==> config.mk <==
export PLATFORM = ihp-sg13g2
export DESIGN_NAME = sr_cmd_gen
export DESIGN_NICKNAME = d
export VERILOG_FILES = /design/src/rtl/sr_cmd_gen.sv
export SDC_FILE = /design/constraint.sdc
export NUM_CORES = 1
export LEC_CHECK = 0
export ABC_AREA = 1
export BUFFER_PORTS_ARGS = -buffer_cell sg13g2_buf_2
export CAP_MARGIN = 20
export CORE_AREA = 22 22 85 88
export DETAILED_ROUTE_END_ITERATION = 8
export DIE_AREA = 0 0 107 110
export PLACE_DENSITY_LB_ADDON = 0.12
export SLEW_MARGIN = 0
export SYNTH_ARGS = -nofsm -noshare
export SYNTH_HDL_FRONTEND = slang
export SYNTH_SLANG_ARGS = --single-unit
export TNS_END_PERCENT = 50
==> constraint.sdc <==
create_clock -name clk -period 0.8 [get_ports clk]
set_clock_uncertainty 0.1 [all_clocks]
set_input_delay 0.08 -clock clk [delete_from_list [all_inputs] [get_ports clk]]
set_output_delay 0.08 -clock clk [all_outputs]
set_load 0.01 [all_outputs]
==> src/rtl/sr_cmd_gen.sv <==
// Debounced set/clear command generator for a downstream SR flip-flop: two synchronized,
// debounced button channels producing one-cycle s/r pulses, clear winning on a tie.
// Optional build macro SR_CMD_CONFLICT_CNT_EN adds a saturating conflict_cnt output.
module sr_cmd_gen #(
  parameter int unsigned DEB_CYCLES = 4
) (
  input  logic       clk,
  input  logic       reset,
  input  logic       set_btn,
  input  logic       clr_btn,
  output logic       s,
  output logic       r,
  output logic       conflict
`ifdef SR_CMD_CONFLICT_CNT_EN
  ,
  output logic [7:0] conflict_cnt
`endif
);

  localparam int unsigned CW = $clog2(DEB_CYCLES);
  localparam logic [CW-1:0] CNT_LAST = CW'(DEB_CYCLES - 1);

  // Channel 0 is set, channel 1 is clear.
  logic [1:0]    raw;
  logic [1:0]    sync1;
  logic [1:0]    sync2;
  logic [1:0]    deb;
  logic [1:0]    deb_d;
  logic [CW-1:0] cnt [2];
  logic [1:0]    rise;

  assign raw  = {clr_btn, set_btn};
  assign rise = deb & ~deb_d;

  // NOTE: all state below uses non-blocking assignments so every register samples
  // pre-edge values; blocking here would collapse the synchronizer into one flop.
  always_ff @(posedge clk) begin
    if (reset) begin
      sync1    <= '0;
      sync2    <= '0;
      deb      <= '0;
      deb_d    <= '0;
      s        <= 1'b0;
      r        <= 1'b0;
      conflict <= 1'b0;
      for (int ch = 0; ch < 2; ch++) cnt[ch] <= '0;
    end else begin
      sync1 <= raw;
      sync2 <= sync1;
      deb_d <= deb;
      for (int ch = 0; ch < 2; ch++) begin
        // A level change is accepted only after DEB_CYCLES consecutive disagreeing samples.
        if (sync2[ch] != deb[ch]) begin
          if (cnt[ch] == CNT_LAST) begin
            deb[ch] <= ~deb[ch];
            cnt[ch] <= '0;
          end else begin
            cnt[ch] <= cnt[ch] + 1'b1;
          end
        end else begin
          cnt[ch] <= '0;
        end
      end
      // Clear wins a simultaneous rise so the flip-flop never sees s=r=1.
      s        <= rise[0] & ~rise[1];
      r        <= rise[1];
      conflict <= rise[0] & rise[1];
    end
  end

`ifdef SR_CMD_CONFLICT_CNT_EN
  always_ff @(posedge clk) begin
    if (reset) begin
      conflict_cnt <= '0;
    end else if (conflict && (conflict_cnt != 8'hFF)) begin
      conflict_cnt <= conflict_cnt + 8'd1;
    end
  end
`endif

endmodule

==> out/metrics.csv, run 1 <==
metric;value;unit
core_area;0.00404;mm2
synth_warnings;1;
final_max_slew_viol_count;0;
finalWeightedCongestion;0.479;
syn-cell-area;0.00106;mm2
cpLargestDelayFamily;buffers and inverters;
worstSkewPairLatency;0.18;ns
finalSetupViolCount;0;
hpwl;939;um
cellLeakagePower;174;nW
drc;0;
rrSetupSlack;0.16;ns
viasPerCell;4.27;
nets;86;
postSynthCellCount;51;
overflow;0;
num_antenna_cells;0;
reg2reg_to;cnt[0][1]$_SDFF_PP0_;
drv_fanout;0;
peakVddDrop;5.76;mV
root_buffer;buf_2;
cpPeakStageDelay;0.39;ns
cp-start-kind;input pin;
die_width;107;um
antenna_found_initial;0;
area_growth;24.9;%
grt_max_degree;7;
cp.required;0.76;ns
yosysSeqAreaShare;0.696;
nWellTaps;0;
outcome;finished clean;
crit_chain;buf_2, dlygate4sd3_1, nor2_2, nand2b_2, nor2_1;
detail-route-antenna-nets;0;
critPathBufInv;2;
io_pins;7;
rows;17;
slowest_stage;dlygate4sd3_1;
critPathArrivalTime;0.73;ns
hold_depth;4;
n_fill_cell;273;
yosys-top-cells-area;dfrbpq_1 70%, nor2_1 6.9%, nand2_2 4.1%, nor2b_1 3.4%, nor3_1 3.4%;
endpoint_kind;flop;
drv_cap;0;
dieArea;0.0118;mm2
numClockSinks;15;
drt_iter0_drc;4;
tritoncts;done;
die_height;110;um
routed_wl;1.22;mm
drtPass1Iterations;2;
timing.setup.tns;0;ns
cts_setup_buffers;0;
rsz0062_at_grt;no;
cts_max_path_buffers;2;
wire_per_inst;15.1;um
crit-reg2reg-launch;deb[0]$_SDFFE_PP0P_;
grt_pass1_vias;378;
grt_usage;0.0196;
yosysUniqueCellTypes;13;
start_util;0.261;
whs_endpoint;deb[1]$_SDFFE_PP0P_;
layout_min_cycle_time;0.768;ns
hold_class;in -> reg;
htree_levels;2;
avgSynthCellArea;20.7;um2
tightest_slew;0.120;ns
port_buffers;6;
relSlewSlack;0.952;
hp-start;reset;
grt_pass1_wl;2.12;mm
drive_gt1_frac;0.259;
max_freq;1300;MHz
numCtsBuffers;5;
vias;346;
netlist.area_leader.share;0.696;
fin_crit_sh;0.960;
cp_max_fo;3;
finalHoldViolations;0;
r2r_cells;2;
worstSetupPathType;in -> reg;
power.density;1030;mW/mm2
power;0.00135;W
ys_ff_latch;15;
path_clk_slew;0.05;ns
yosysTopAreaCell;dfrbpq_1;
repair_timing:
item / 4_1_cts / 5_1_grt
hold endpoints to repair: 3 / 0
gates resized for setup: 0 / 0
hold buffers: 3 / 0
worst reg2reg max path, delay by kind of cell, from the launching register on:
kind,cells,stage delay [ns]
flops,1,0.20
xor+xnor,1,0.11
simple gates,1,0.09
area by class of cell:
| type | count | area (um2) | area share |
|---|---|---|---|
| flip-flops and latches | 15 | 735 | 0.557 |
| multi-input cells | 31 | 283 | 0.215 |
| repair buffers | 10 | 111 | 0.0839 |
| tie cells | 15 | 109 | 0.0825 |
| clock buffers | 5 | 45.4 | 0.0344 |
| inverters | 4 | 30.8 | 0.0234 |
| clock inverters | 1 | 5.44 | 0.00413 |
per-stage QoR:
stage / worst slack, ns / hold slack, ns / instance area (um2) / std cells / utilization
floorplan: 0.211 / 0.0328 / 1160 / 65 / -
finish: 0.0321 / 0.00693 / 1320 / 81 / 0.326
CTS: 0.0344 / 0.00496 / 1320 / 81 / 0.326
global route: 0.00937 / 0.000724 / 1320 / 81 / 0.326
detailed placement: 0.167 / 0.134 / 1220 / 72 / 0.302
global placement: 0.163 / 0.134 / 1220 / 72 / 0.302
per-layer routing:
| layer | up-vias | routed length (um) | track usage |
|---|---|---|---|
| Metal5 | - | 0 | 0 |
| Metal3 | 0 | 637 | 0.0379 |
| Metal4 | 0 | 0 | 0 |
| Metal1 | 213 | - | - |
| Metal2 | 133 | 583 | 0.0404 |
cells in the mapped netlist (all sizes together):
master	n
dfrbpq	15
inv	4
nand2	8
nand2b	1
nor2	12
nor2b	4
nor3	4
tiehi	1
xnor2	2
worst max path at each step:
| stage | cells after the start | end | startpoint |
|---|---|---|---|
| global route | 5 | conflict$_SDFF_PP0_ | reset |
| global placement | 2 | cnt[0][0]$_SDFF_PP0_ | deb[0]$_SDFFE_PP0P_ |
| finish | 5 | conflict$_SDFF_PP0_ | reset |
| floorplan | 4 | deb[0]$_SDFFE_PP0P_ | cnt[0][0]$_SDFF_PP0_ |
| detailed placement | 2 | cnt[0][1]$_SDFF_PP0_ | deb[0]$_SDFFE_PP0P_ |
| CTS | 5 | conflict$_SDFF_PP0_ | reset |
kinds of logic after synthesis:
| group | Yosys count | share of synthesized area |
|---|---|---|
| buffers and inverters | 4 | 0.0292 |
| and+or+nand+nor | 29 | 0.241 |
| DFF | 15 | 0.696 |
| xor gates and xnor gates | 2 | 0.0275 |
| other | 1 | 0.00687 |
flip-flops by register name, summed over array words and instances, names as in the netlist:
register	cells
cnt	4
deb	2
deb_d	2
sync1	2
sync2	2
conflict	1
r	1
s	1
power by group:
part | total [W] | switching [W] | internal (W)
registers | 0.00103 | 0.00000334 | 0.00102
logic | 0.0000404 | 0.0000198 | 0.0000205
clock network | 0.000287 | 0.000160 | 0.000127
placed cells by master, fill, tap and decap left out:
cell / synthesis / final
tiehi: 1 / 15
nor2_1: 10 / 10
xnor2_1: 2 / 2
dfrbpq_1: 15 / 15
nor2b_1: 4 / 4
inv_2: 2 / 2
nor2_2: 2 / 2
inv_1: 1 / 2
inv_4: 1 / 1
nand2b_2: 1 / 1
buf_1: 0 / 1
nor3_1: 4 / 4
dlygate4sd3_1: 0 / 3
nand2_1: 4 / 4
nand2_2: 4 / 4
buf_2: 0 / 11
No activity file was read; power rests on OpenSTA's default activity.
==> run 2, diff against run 1 <==
clock period = 0.99 ns   (was 0.8 ns; I/O delays follow)
==> run 2 against run 1 <==
  * Combinational power down 27%
  * Register-to-register slack better by 0.19 ns
  * Clock power fell by 19%
  * Core utilization down 0.58 points
  * Critical path type unchanged
  * Largest power group unchanged
==> out/metrics.csv, run 2 (same netlist as run 1, synthesis figures left out) <==
metric;value;unit
cp.required;0.94;ns
tightest_slew;0.102;ns
cts.repair.resized;0;
reg2reg_to;s$_SDFF_PP0_;
grt_usage;0.0189;
hpwl;911;um
path_clk_slew;0.05;ns
wire_per_inst;15.5;um
crit_cells;3;
grt_max_degree;9;
io_pins;7;
critPathBufInv;2;
crit-reg2reg-launch;deb[0]$_SDFFE_PP0P_;
cp-start-kind;input pin;
drc;0;
clkPwrFrac;0.213;
finalSetupViolCount;0;
grt_pass1_vias;378;
viasPerCell;4.28;
htree_levels;2;
area_growth;22.7;%
antenna_found_initial;0;
port_buffers;6;
numCtsBuffers;5;
critPathArrivalTime;0.60;ns
final_cell_mix;15 x dfrbpq_1, 15 x tiehi, 11 x buf_2;
vias;338;
outcome;finished clean;
overflow;0;
layout_min_cycle_time;0.644;ns
drtPass1Iterations;2;
rows;17;
drv_fanout;0;
critPathLaunch;clr_btn;
n_fill_cell;272;
relSlewSlack;0.960;
p_comb_frac;0.027;
worstSkewPairLatency;0.18;ns
routed_wl;1.23;mm
die_height;110;um
core_area;0.00404;mm2
endpoint_kind;flop;
p_seq_frac;0.760;
cell_internal_pwr;0.000943;W
p_sw_frac;0.135;
cts_max_path_buffers;2;
crit_chain;dlygate4sd3_1, buf_2, nor2b_1;
num_antenna_cells;0;
timing.setup.tns;0;ns
detail-route-antenna-nets;0;
metal3_length;621;um
finalHoldViolations;0;
slowest_stage;dlygate4sd3_1;
design_area;0.00130;mm2
fin_crit_sh;0.650;
rrSetupSlack;0.35;ns
dieArea;0.0118;mm2
cpLargestDelayFamily;buffers and inverters;
die_width;107;um
worstSetupPathType;in -> reg;
dpl_cell_area;0.00121;mm2
route.metal4.wl;0;um
endpoint;sync1[1]$_SDFF_PP0_;
grt_pass1_wl;2.15;mm
cellLeakagePower;174;nW
cts_setup_buffers;0;
drt_iter0_drc;4;
max_freq;1550;MHz
drive_gt1_frac;0.266;
final_max_slew_viol_count;0;
rsz0062_at_grt;no;
tritoncts;done;
peakVddDrop;2.15;mV
r2r_cells;4;
nets;84;
largest_reg_flops;4;
finalWeightedCongestion;0.482;
root_buffer;buf_2;
hold_class;in -> reg;
start_util;0.261;
drt-metal2-wl;606;um
cp_max_fo;1;
power.switching;0.000147;W
drv_cap;0;
numClockSinks;15;
largest-register;cnt;
cpPeakStageDelay;0.34;ns
nWellTaps;0;
power.density;842;mW/mm2
[run 2: how the worst min path moves through the flow]
| stage | startpoint | end | slack (ns) | cells after the start |
|---|---|---|---|---|
| after floorplan | reset | sync1[0]$_SDFF_PP0_ | 0.05 | 1 |
| after global placement | sync1[0]$_SDFF_PP0_ | sync2[0]$_SDFF_PP0_ | 0.15 | 1 |
| after detailed placement | sync1[1]$_SDFF_PP0_ | sync2[1]$_SDFF_PP0_ | 0.15 | 1 |
| after CTS | reset | sync2[1]$_SDFF_PP0_ | 0.01 | 2 |
| after global routing | reset | sync2[1]$_SDFF_PP0_ | 0.001 | 2 |
| final | reset | sync2[1]$_SDFF_PP0_ | 0.02 | 2 |
[run 2: layer usage]
metal	part of all wire	global-route usage	up-vias
Metal5	0	0	-
Metal4	0	0	0
Metal3	0.51	0.0354	0
Metal2	0.49	0.0404	128
Metal1	-	-	210
[run 2: power groups by stage]
stage                     clock [W]  sequential, W  combinational (W)
final                      0.000232       0.000829          0.0000295
after floorplan                   0       0.000840          0.0000159
after global routing       0.000268       0.000828          0.0000332
after global placement            0       0.000841          0.0000242
after detailed placement          0       0.000841          0.0000246
after CTS                  0.000247       0.000829          0.0000293
[run 2: cell type report]
cell class	count	area (um2)	area share
Timing Repair Buffer	8	87.1	0.0672
Multi-Input combinational cell	31	283	0.218
Sequential cell	15	735	0.567
Inverter	4	30.8	0.0238
Clock buffer	5	45.4	0.0350
Tie cell	15	109	0.0840
Clock inverter	1	5.44	0.00420
[run 2: repair_timing]
item | in CTS | in global routing
setup endpoints to repair | 0 | 0
hold endpoints to repair | 2 | 0
hold buffers | 2 | 0
[run 2: stage by stage]
stage                     hold slack, ns   util  power (W)  cells  setup WS, ns
after floorplan                   0.0518      -   0.000856     65         0.401
after global placement             0.148  0.300   0.000865     71         0.323
after detailed placement           0.151  0.300   0.000865     71         0.317
after CTS                         0.0110  0.321    0.00110     79         0.333
after global routing             0.00132  0.321    0.00113     79         0.253
final                             0.0158  0.321    0.00109     79         0.346
